--- src/rtl/mem_arbiter.sv ---
// mem_arbiter: shares one RAM port among the instruction and data requests of
// CPUS cores. Cores are served round-robin, and a core's data request beats its
// own instruction request. The block also holds the per-core LL/SC link
// registers, resolves SC success/failure, and kills links on conflicting stores.
module mem_arbiter #(
    parameter int CPUS   = 2,
    parameter int WORD_W = 32
) (
    input  logic                   CLK,
    input  logic                   RST,
    input  logic [CPUS-1:0]        iREN,
    input  logic [CPUS*WORD_W-1:0] iaddr,
    output logic [CPUS-1:0]        iwait,
    output logic [WORD_W-1:0]      iload,
    input  logic [CPUS-1:0]        dREN,
    input  logic [CPUS-1:0]        dWEN,
    input  logic [CPUS-1:0]        datomic,
    input  logic [CPUS*WORD_W-1:0] daddr,
    input  logic [CPUS*WORD_W-1:0] dstore,
    output logic [CPUS-1:0]        dwait,
    output logic [WORD_W-1:0]      dload,
    output logic                   ramREN,
    output logic                   ramWEN,
    output logic [WORD_W-1:0]      ramaddr,
    output logic [WORD_W-1:0]      ramstore,
    input  logic [WORD_W-1:0]      ramload,
    input  logic                   ramready
);

    localparam int IDX_W = $clog2(CPUS);

    typedef enum logic [1:0] {IDLE, ACCESS, RESP} state_e;
    typedef enum logic [2:0] {REQ_I, REQ_DR, REQ_DW, REQ_LL, REQ_SC} req_e;

    state_e             state_q, state_d;
    logic [IDX_W-1:0]   rr_ptr_q, rr_ptr_d;
    logic [IDX_W-1:0]   gnt_q, gnt_d;
    req_e               type_q, type_d;
    logic [WORD_W-1:0]  addr_q, addr_d;
    logic [WORD_W-1:0]  store_q, store_d;
    logic [WORD_W-1:0]  data_q, data_d;
    logic [CPUS-1:0]    link_valid_q, link_valid_d;
    logic [WORD_W-1:0]  link_addr_q [CPUS];
    logic [WORD_W-1:0]  link_addr_d [CPUS];

    // Per-core views of the flattened address/data buses.
    logic [WORD_W-1:0]  iaddr_a  [CPUS];
    logic [WORD_W-1:0]  daddr_a  [CPUS];
    logic [WORD_W-1:0]  dstore_a [CPUS];

    logic [IDX_W-1:0]   cand;
    logic [IDX_W-1:0]   pick;
    logic               found;
    req_e               pick_type;
    logic [WORD_W-1:0]  pick_addr;
    logic               pick_sc_ok;

    // Unpack the flattened per-core buses into arrays.
    always_comb begin
        for (int k = 0; k < CPUS; k++) begin
            iaddr_a[k]  = iaddr[k*WORD_W +: WORD_W];
            daddr_a[k]  = daddr[k*WORD_W +: WORD_W];
            dstore_a[k] = dstore[k*WORD_W +: WORD_W];
        end
    end

    // Round-robin search: the first requesting core after the last grant.
    always_comb begin
        found = 1'b0;
        pick  = '0;
        cand  = '0;
        for (int i = 1; i <= CPUS; i++) begin
            cand = IDX_W'((int'(rr_ptr_q) + i) % CPUS);
            if (!found && (dREN[cand] || dWEN[cand] || iREN[cand])) begin
                found = 1'b1;
                pick  = cand;
            end
        end
    end

    // Classify the picked core's request; a write wins over a read.
    always_comb begin
        pick_type = REQ_I;
        pick_addr = iaddr_a[pick];
        if (dWEN[pick]) begin
            pick_type = datomic[pick] ? REQ_SC : REQ_DW;
            pick_addr = daddr_a[pick];
        end else if (dREN[pick]) begin
            pick_type = datomic[pick] ? REQ_LL : REQ_DR;
            pick_addr = daddr_a[pick];
        end
    end

    assign pick_sc_ok = link_valid_q[pick] && (link_addr_q[pick] == daddr_a[pick]);

    // Next-state logic for the grant FSM and the link registers.
    always_comb begin
        // NOTE: every signal gets a default before the case, so no path can
        // leave one unassigned and infer a latch.
        state_d      = state_q;
        rr_ptr_d     = rr_ptr_q;
        gnt_d        = gnt_q;
        type_d       = type_q;
        addr_d       = addr_q;
        store_d      = store_q;
        data_d       = data_q;
        link_valid_d = link_valid_q;
        link_addr_d  = link_addr_q;

        case (state_q)
            IDLE: begin
                if (found) begin
                    gnt_d    = pick;
                    rr_ptr_d = pick;
                    type_d   = pick_type;
                    addr_d   = pick_addr;
                    store_d  = dstore_a[pick];
                    if ((pick_type == REQ_SC) && !pick_sc_ok) begin
                        // A failed SC never reaches the RAM.
                        data_d  = '0;
                        state_d = RESP;
                    end else begin
                        state_d = ACCESS;
                    end
                end
            end
            ACCESS: begin
                if (ramready) begin
                    state_d = RESP;
                    case (type_q)
                        REQ_I, REQ_DR: data_d = ramload;
                        REQ_LL: begin
                            data_d              = ramload;
                            link_valid_d[gnt_q] = 1'b1;
                            link_addr_d[gnt_q]  = addr_q;
                        end
                        REQ_DW, REQ_SC: begin
                            // Any store kills other cores' links on this address.
                            for (int k = 0; k < CPUS; k++) begin
                                if ((IDX_W'(k) != gnt_q) && (link_addr_q[k] == addr_q))
                                    link_valid_d[k] = 1'b0;
                            end
                            // Only SC in ACCESS is a successful one.
                            if (type_q == REQ_SC) begin
                                link_valid_d[gnt_q] = 1'b0;
                                data_d              = WORD_W'(1);
                            end
                        end
                        default: ;
                    endcase
                end
            end
            RESP:    state_d = IDLE;
            default: state_d = IDLE;
        endcase
    end

    // RAM drive during ACCESS and the one-cycle wait release during RESP.
    always_comb begin
        iwait    = '1;
        dwait    = '1;
        ramREN   = 1'b0;
        ramWEN   = 1'b0;
        ramaddr  = '0;
        ramstore = '0;
        if (state_q == ACCESS) begin
            ramaddr  = addr_q;
            ramstore = store_q;
            ramREN   = (type_q == REQ_I) || (type_q == REQ_DR) || (type_q == REQ_LL);
            ramWEN   = (type_q == REQ_DW) || (type_q == REQ_SC);
        end else if (state_q == RESP) begin
            if (type_q == REQ_I) iwait[gnt_q] = 1'b0;
            else                 dwait[gnt_q] = 1'b0;
        end
    end

    assign iload = data_q;
    assign dload = data_q;

    // Control and datapath registers with synchronous reset.
    always_ff @(posedge CLK) begin
        // NOTE: non-blocking assignments so every register samples the
        // pre-edge value of every other register.
        if (RST) begin
            state_q      <= IDLE;
            rr_ptr_q     <= IDX_W'(CPUS - 1);
            gnt_q        <= '0;
            type_q       <= REQ_I;
            addr_q       <= '0;
            store_q      <= '0;
            data_q       <= '0;
            link_valid_q <= '0;
        end else begin
            state_q      <= state_d;
            rr_ptr_q     <= rr_ptr_d;
            gnt_q        <= gnt_d;
            type_q       <= type_d;
            addr_q       <= addr_d;
            store_q      <= store_d;
            data_q       <= data_d;
            link_valid_q <= link_valid_d;
        end
    end

    // Link address storage.
    always_ff @(posedge CLK) begin
        // NOTE: link addresses are not reset; they are qualified by
        // link_valid_q, which is.
        link_addr_q <= link_addr_d;
    end

endmodule

--- config.mk ---
export PLATFORM = ihp-sg13g2
export DESIGN_NAME = mem_arbiter
export DESIGN_NICKNAME = d
export VERILOG_FILES = /design/src/rtl/mem_arbiter.sv
export SDC_FILE = /design/constraint.sdc
export NUM_CORES = 1
export LEC_CHECK = 0
export ABC_AREA = 1
export BUFFER_PORTS_ARGS = -buffer_cell sg13g2_buf_4
export CAP_MARGIN = 20
export CORE_MARGIN = 30
export CORE_UTILIZATION = 45
export DETAILED_ROUTE_END_ITERATION = 6
export PLACE_DENSITY_LB_ADDON = 0.05
export SLEW_MARGIN = 0
export SYNTH_ARGS = -nofsm -noshare
export SYNTH_HDL_FRONTEND = slang
export SYNTH_SLANG_ARGS = --single-unit
--- constraint.sdc ---
create_clock -name CLK -period 2.1 [get_ports CLK]
set_clock_uncertainty 0.05 [all_clocks]
set_input_delay 0.105 -clock CLK [delete_from_list [all_inputs] [get_ports CLK]]
set_output_delay 0.105 -clock CLK [all_outputs]
set_load 0.01 [all_outputs]
# Word level (Yosys, flattened, before mapping)
# Index checks and enable logic that the tools add are counted.
# totals
ff_bits,169
ramBits,0
mem_count,0
romBits,0
latch_bits,0
# classes
shifts,0
n_reduce_logical,27
eq_ne,15
muxes,77
add_sub_neg,2
magnitude_cmp,8
n_mul,0
n_bitwise,6
div_mod_pow,0
# ops
cell,n
$mux W32,21
$pmux W32 S2,2
$eq A32 B32 Y1,3
$bwmux W64,1
$mux W1,35
$demux W32 S1,1
$mux W2,12
$lt A1 B2 Y1 const B,4
$pmux W2 S2,2
$logic_and A1 B1 Y1,7
$logic_or A1 B1 Y1,7
$eq A3 B2 Y1 const B,2
$eq A3 B3 Y1 const B,2
$mux W3,2
$ne A2 B2 Y1 const B,3
$reduce_and A3 Y1,2
$reduce_and A6 Y1,1
$ge A2 B2 Y1 const B,2
$not A1 Y2,2
$reduce_and A2 Y1,2
$reduce_bool A2 Y1,2
$eq A3 B1 Y1 const B,1
$logic_not A3 Y1,1
$ne A3 B2 Y1 const B,1
other kinds (15),17

# Longest topological paths before layout
# Gate-level depths: netlist of run 1.
# depth
depth_word,20
ltp_mapped,23
ltp_nobuf,19

# Worst setup path after synthesis of run 1
# OpenSTA, ideal clock, no wires.
# synth_timing
path_type,input to register
from,input port dWEN[0]
to,"register data_q[10], in the netlist dload[10]"
stages,21
required_time_ps,1932
setup_time_ps,118
slack_ps,414
arrival_time_ps,1518
path_cell_list,nor2_2 -> nand2_2 -> nand2_2 -> buf_8 -> nand2_2 -> buf_8 -> buf_4 -> o21ai_1 -> xnor2_1 -> nand2_1 -> nor2_1 -> nand2_1 -> nor2_2 -> nand2_2 -> nand2_2 -> nand2_2 -> buf_4 -> nand2_2 -> buf_8 -> nand2b_2 -> nor2b_1
# synth_via
elab_chain_cells,18
# synth_lines
item,line,text
start: declaration,16,"input logic [CPUS-1:0] dWEN,"
$mux W1 (not written as such) (2 in a row),74,if (!found && (dREN[cand] || dWEN[cand] || iREN[cand])) begin
$logic_or A1 B1 Y1 (2 in a row),74,
$mux W1,74,
$logic_not A1 Y1,74,
$logic_and A1 B1 Y1,74,
$mux W1,74,
$not A1 Y2 (not written as such),94,assign pick_sc_ok = link_valid_q[pick] && (link_addr_q[pick] == daddr_a[pick]);
$mux W32 (not written as such) (3 in a row),94,
$eq A32 B32 Y1,94,
$logic_and A1 B1 Y1,94,
$logic_not A1 Y1,118,if ((pick_type == REQ_SC) && !pick_sc_ok) begin
$logic_and A1 B1 Y1,118,
$ne A2 B2 Y1 (no source line),--,
$reduce_and A6 Y1 (no source line) *,--,
end signal: assignment,200,data_q <= data_d;
end: declaration,41,"logic [WORD_W-1:0] data_q, data_d;"
# Every way passes the cells marked *; elsewhere a longest branch is shown, timed or not. The select of a mux whose other input is x is not followed.
# A chain may end at the register's enable or synchronous reset.

# Final worst setup path of run 1
# layout_timing
from,register rr_ptr_q
to,"register data_q[29], in the netlist dload[29]"
# layout_via
elab_chain_cells,19
# layout_lines
item,line,text
start: declaration,36,"logic [IDX_W-1:0] rr_ptr_q, rr_ptr_d;"
start signal: assignment,186,rr_ptr_q <= IDX_W'(CPUS - 1);
start signal: assignment,195,rr_ptr_q <= rr_ptr_d;
$add A1 B1 Y1,73,cand = IDX_W'((int'(rr_ptr_q) + i) % CPUS);
$mux W1 (not written as such) (2 in a row),74,
$logic_or A1 B1 Y1 (2 in a row),74,
$mux W1,74,
$logic_not A1 Y1,74,
$logic_and A1 B1 Y1,74,
$mux W1,74,
$not A1 Y2 (not written as such),94,
$mux W32 (not written as such) (3 in a row),94,
$eq A32 B32 Y1,94,
$logic_and A1 B1 Y1,94,
$logic_not A1 Y1,118,
$logic_and A1 B1 Y1,118,
$ne A2 B2 Y1 (no source line),--,
$reduce_and A6 Y1 (no source line) *,--,
# Marks and branches as above.

==> results.cfg, run 1 <==
[run_status]
status = finished with violations
violations = max-fanout violations

[finish]
fillers = 2201
num_antenna_cells = 0
layout-drive-gt1-share_pct = 22.55
design_area_sq_um = 31310
layout_commonest_cell = buf_4
utilization_pct = 69.89
final_cell_mix = buf_4 (376), nand2_1 (340), dfrbpq_1 (169), tiehi (169), buf_1 (169)
area_growth_pct = 54.83
fin_nets = 2583

[drt]
finalWirelength_um = 67820
dr.max_layer_used = Metal4
num_vias = 12910
via_per_inst = 5.481
wl_per_cell_um = 28.80
dr.first_iter.drc_count = 819
final_antenna_net_count = 0
metal2_length_um = 33990
drc = 0
wl_metal3_um = 31800
first_pass_iters = 4
metal4WireLength_um = 2019

[cts]
clockBufferDepth = 3
clock-sinks = 169
path_clk_slew_ns = 0.03
cts_buffers = 49
ctsHtreeMaxLevel = 5
clock_latency_ns = 0.37
root_buffer = buf_8
tritoncts = done

[synth]
syn_inst = 1542
ys_seq_elements = 169
yosysTopAreaCellShare_pct = 40.94
synth.distinct_cells = 30
syn_avg_cell_area_sq_um = 13.12
synthTopCellsByArea = dfrbpq_1 (41%), nand2_1 (12%), o21ai_1 (5.6%)
yosys_warnings = 1
yosys.area.top_type = dfrbpq_1
syn_area_sq_um = 20230
yosysSeqAreaShare_pct = 40.94

[floorplan]
fp.dieH_um = 272
start_util_pct = 45.14
tap-cell-count = 0
placementRows = 56
fp.dieArea_sq_um = 73980
design.portCount = 369
die_w_um = 272
core_sq_um = 44810

[worst_setup_path]
critPathCaptureType = flop
r2r-start = rr_ptr_q
worstPathRequired_ns = 2.30
critPathMaxFanout = 8
cp.arrival_ns = 2.17
startpoint_type = flop
startpoint = rr_ptr_q
crit_type = flop to flop

[timing]
finalSetupViolCount = 0
final-max-slew-violation-count = 0
min_period_ns = 1.979
tightestPinTransition_ns = 0.3822
timing_hold_violations_final = 0
period_share_pct = 94.24
max_freq_ghz = 0.5053
max_slew_margin_pct = 84.76
setup-tns-final_ns = 0
drv_fanout = 1
rsz0062_at_grt = true

[pwr]
p_leak_uw = 1.104
ir_drop_v = 0.01989
powerDensity_nw_per_um2 = 550.4

[global_routing]
grt_pass1_wl_um = 97880
grt_pass1_vias = 13050
grt_util_all_layers_pct = 11.79
grt_max_degree = 17
antenna_found_initial = 0
overflow = 0

[place]
port_buffers = 368
detailed_place_hpwl_um = 55400
gp_congestion = 0.6117
dpl_cell_area_sq_um = 27540

[run]
drv_cap = 0

[min_path]
hold_path.startpoint = iaddr[32]
hold_path_class = input pin to flop
## sequential cells by signal, summed over array words and instances (netlist names)
| register | count |
|---|---|
| link_addr_q | 64 |
| addr_q | 32 |
| dload | 32 |
| store_q | 32 |
| type_q | 3 |
| link_valid_q | 2 |
| state_q | 2 |
| gnt_q | 1 |
| rr_ptr_q | 1 |
## through the flow
step / setup slack (ns) / std cells / total power (uW) / hold WS [ns]
CTS: 0.03542 / 2349 / 17060 / 0.0001455
finish: 0.1210 / 2355 / 17240 / 0.02635
global placement: -0.1326 / 2165 / 13110 / 0.2288
floorplan: 0.4142 / 1710 / 10230 / 0.1767
detailed placement: -0.1548 / 2165 / 13180 / 0.2325
global route: -0.01990 / 2355 / 18180 / 0.006537
## Yosys cell counts
cell	number
nand4_1	14
nor2_1	139
a21oi_1	83
a22oi_1	12
inv_2	2
buf_4	12
buf_1	112
tiehi	1
a21o_1	1
nand2b_2	30
nor2_2	2
nand2_2	7
nor2b_1	35
nor2b_2	1
o21ai_1	125
xnor2_1	22
xor2_1	7
buf_2	8
nand2b_1	97
nor4_1	9
nor3_1	7
buf_8	9
dfrbpq_1	169
inv_1	123
or3_1	1
a221oi_1	69
nand2_1	345
nand3_1	87
and2_1	2
nand3b_1	11
## worst max-delay path, stage by stage (launching register included)
cell	delay [ns]
dfrbpq_1	0.19
nand2_2	0.07
nand2_2	0.05
buf_4	0.11
buf_8	0.08
buf_1	0.08
nand2b_2	0.07
nand2_2	0.04
inv_1	0.04
nand2b_1	0.08
nand2_1	0.06
nor2_1	0.08
nand2_1	0.09
nor2_1	0.07
nor2b_2	0.12
nand2_2	0.08
nand2_2	0.05
nand2_2	0.06
buf_4	0.11
buf_2	0.12
nand3_1	0.05
nand2_1	0.05
nor2b_1	0.07
## path summary, 6_finish.rpt
| path | to | slack (ns) | cells after the start |
|---|---|---|---|
| min reg2reg | link_addr_q[26] | 0.24 | 2 |
| max | dload[29] | 0.12 | 22 |
| max reg2reg | dload[29] | 0.12 | 22 |
| min | addr_q[0] | 0.03 | 4 |
## power breakdown
group / switching [uW] / internal [uW]
Clock: 1110 / 2270
Combinational: 4120 / 3620
Sequential: 433 / 5680
## metal layers
| metal | vias to the layer above | track usage (%) |
|---|---|---|
| Metal5 | - | 0 |
| Metal4 | 0 | 0.02929 |
| Metal1 | 6616 | - |
| Metal2 | 5956 | 27.95 |
| Metal3 | 336 | 19.94 |
## cell type report
| class | count | area, sq um | share of cell area, % |
|---|---|---|---|
| Timing Repair Buffer | 728 | 9556 | 30.52 |
| Sequential cell | 169 | 8279 | 26.44 |
| Tie cell | 169 | 1227 | 3.917 |
| Clock buffer | 49 | 1504 | 4.803 |
| Clock inverter | 9 | 48.99 | 0.1564 |
| Inverter | 125 | 684.0 | 2.184 |
| Multi-Input combinational cell | 1106 | 10020 | 31.98 |
## kinds of logic after synthesis
group / Yosys count / synth area share, %
other: 1 / 0.03588
AO/OA/AOI/OAI: 290 / 14.99
buffers and inverters: 266 / 9.671
XOR/XNOR: 29 / 2.081
flip-flops: 169 / 40.94
AND/OR/NAND/NOR: 787 / 32.29
## repair_timing
item	in CTS	in global routing
endpoints found under the hold margin	86	1
hold buffers	126	1
endpoints found under the setup margin	0	65
resized for setup	0	22
setup buffers	0	5
No activity file was read; power rests on OpenSTA's default activity.
==> run 2: changes to the inputs <==
--- a/config.mk
+++ b/config.mk
@@ -9,7 +9,7 @@
 export BUFFER_PORTS_ARGS = -buffer_cell sg13g2_buf_4
 export CAP_MARGIN = 20
 export CORE_MARGIN = 30
-export CORE_UTILIZATION = 45
+export CORE_UTILIZATION = 54
 export DETAILED_ROUTE_END_ITERATION = 6
 export PLACE_DENSITY_LB_ADDON = 0.05
 export SLEW_MARGIN = 0
==> run 2 against run 1 <==
  * The flow still finishes with violations (max-fanout violations)
  * Combinational power grew 2%
  * Largest cell class unchanged
  * Worst setup slack lost 0.042 ns
  * Die area shrank 13%
  * Register-to-register slack lost 0.04 ns
  * Total power grew 1.3%
  * Wire length grew 7.7%
  * Core utilization grew 14 points
  * Critical path depth shrank 11
  * Maximum frequency shrank 2.1%
==> results.cfg, run 2 (synthesis results as in run 1) <==
[run_status]
status = finished with violations
violations = max-fanout violations

[cts]
clock_latency_ns = 0.38
ctsHtreeMaxLevel = 5
path_clk_slew_ns = 0.03
cts_buffers = 49
root_buffer = buf_8
clockBufferDepth = 3
clock-sinks = 169
tritoncts = done

[finish]
num_antenna_cells = 0
top_register = link_addr_q
utilization_pct = 84.23
area_growth_pct = 54.92
multi_input_area_sq_um = 10070
largest_reg_flops = 64
seq_area_sq_um = 8281
final_cell_mix = buf_4 (374), nand2_1 (329), tiehi (169)
fillers = 1392
layout_commonest_cell = buf_4
layout-drive-gt1-share_pct = 24.03
fin_nets = 2558

[drt]
dr.first_iter.drc_count = 1067
drc = 0
num_vias = 13730
first_pass_iters = 5
via_per_inst = 5.893
wl_per_cell_um = 31.35
final_antenna_net_count = 0
finalWirelength_um = 73060

[place]
pre_cts_slack_ns = -0.1624
port_buffers = 368
gp_congestion = 0.6224
detailed_place_hpwl_um = 53910

[worst_setup_path]
startpoint_type = flop
crit_type = flop to flop
cp_slowest_cell = dlygate4sd3_1
critPathCaptureType = flop
cp_num_buf_inv = 7
reg2reg_depth = 11
worstPathRequired_ns = 2.30
r2r-start = rr_ptr_q
path_depth = 11
cp.arrival_ns = 2.22
critical_path.cell_chain = nand2_2 -> nand2_2 -> buf_2 -> inv_2 -> buf_2 -> buf_2 -> buf_2 -> buf_2 -> nand2_1 -> a221oi_1 -> dlygate4sd3_1
critPathMaxFanout = 7
startpoint = rr_ptr_q
cp_top_family = buffers and inverters
cp_slowest_stage_delay_ns = 0.43
crit_top_cell = buf_2

[pwr]
ir_drop_v = 0.02259
total_power_uw = 17450
p_leak_uw = 0.6719
powerDensity_nw_per_um2 = 557.0

[min_path]
hold_path_class = input pin to flop
worstHoldPathCells = 5
hold_path.startpoint = daddr[11]

[floorplan]
die_w_um = 253.5
fp.dieH_um = 253.5
tap-cell-count = 0
fp.dieArea_sq_um = 64280
placementRows = 51
start_util_pct = 54.37
core_sq_um = 37200
design.portCount = 369

[global_routing]
grt_max_degree = 17
grt_pass1_wl_um = 105500
grt_pass1_vias = 13590
antenna_found_initial = 0
overflow = 0
grt_util_all_layers_pct = 14.49

[timing]
min_period_ns = 2.021
timing_hold_violations_final = 0
final-max-slew-violation-count = 0
max_freq_ghz = 0.4948
max_slew_margin_pct = 82.46
drv_fanout = 1
setup_slack_ns = 0.07895
period_share_pct = 96.24
tightestPinTransition_ns = 0.4398
finalSetupViolCount = 0

[run]
drv_cap = 0
[run 2: repair_timing]
item                                    in CTS  in global routing
hold endpoints to repair                    88                  2
pin swaps                                    1                 24
setup buffers                                0                 16
resized for setup                            2                 59
endpoints found under the setup margin       8                 65
hold buffers                               124                  2
[run 2: per-stage QoR]
stage	TNS, ns	instances	instance area (sq um)	hold WS [ns]
after global placement	-2.576	2131	27350	0.2205
after global routing	-0.4013	2330	31330	0.01803
after floorplan	0	1710	21440	0.1767
final	0	2330	31330	0.02931
after detailed placement	-3.490	2131	27350	0.2237
after CTS	0	2313	30930	0.0002197
[run 2: power breakdown]
group          switching (uW)  internal [uW]  total (uW)
sequential                454           5680        6140
clock                    1130           2270        3400
combinational            4350           3560        7910
total                    5930          11500       17500
[run 2: final timing paths]
check             slack [ns]         endpoint
setup / recovery        0.08      store_q[20]
hold / removal          0.03       addr_q[11]
setup reg to reg        0.08      store_q[20]
hold reg to reg         0.25  link_addr_q[26]
[run 2: metal layers]
layer,global-route usage (%),wire length [um],up-vias
Metal4,1.166,5055,16
Metal1,-,-,6558
Metal3,22.34,31470,732
Metal5,0.1117,189,-
Metal2,35.88,36340,6424
[run 2: layout make-up]
class / instances / area share, %
multi-input cells: 1106 / 32.14
repair buffers: 703 / 30.36
flip-flops and latches: 169 / 26.43
clock buffers: 49 / 4.801
tie cells: 169 / 3.915
inverters: 125 / 2.195
clock inverters: 9 / 0.1563
[run 2: worst min-delay path: stages]
cell      delay, ns
buf_4          0.06
nand2_1        0.03
nand2_1        0.06
a21oi_1        0.09
a221oi_1       0.07
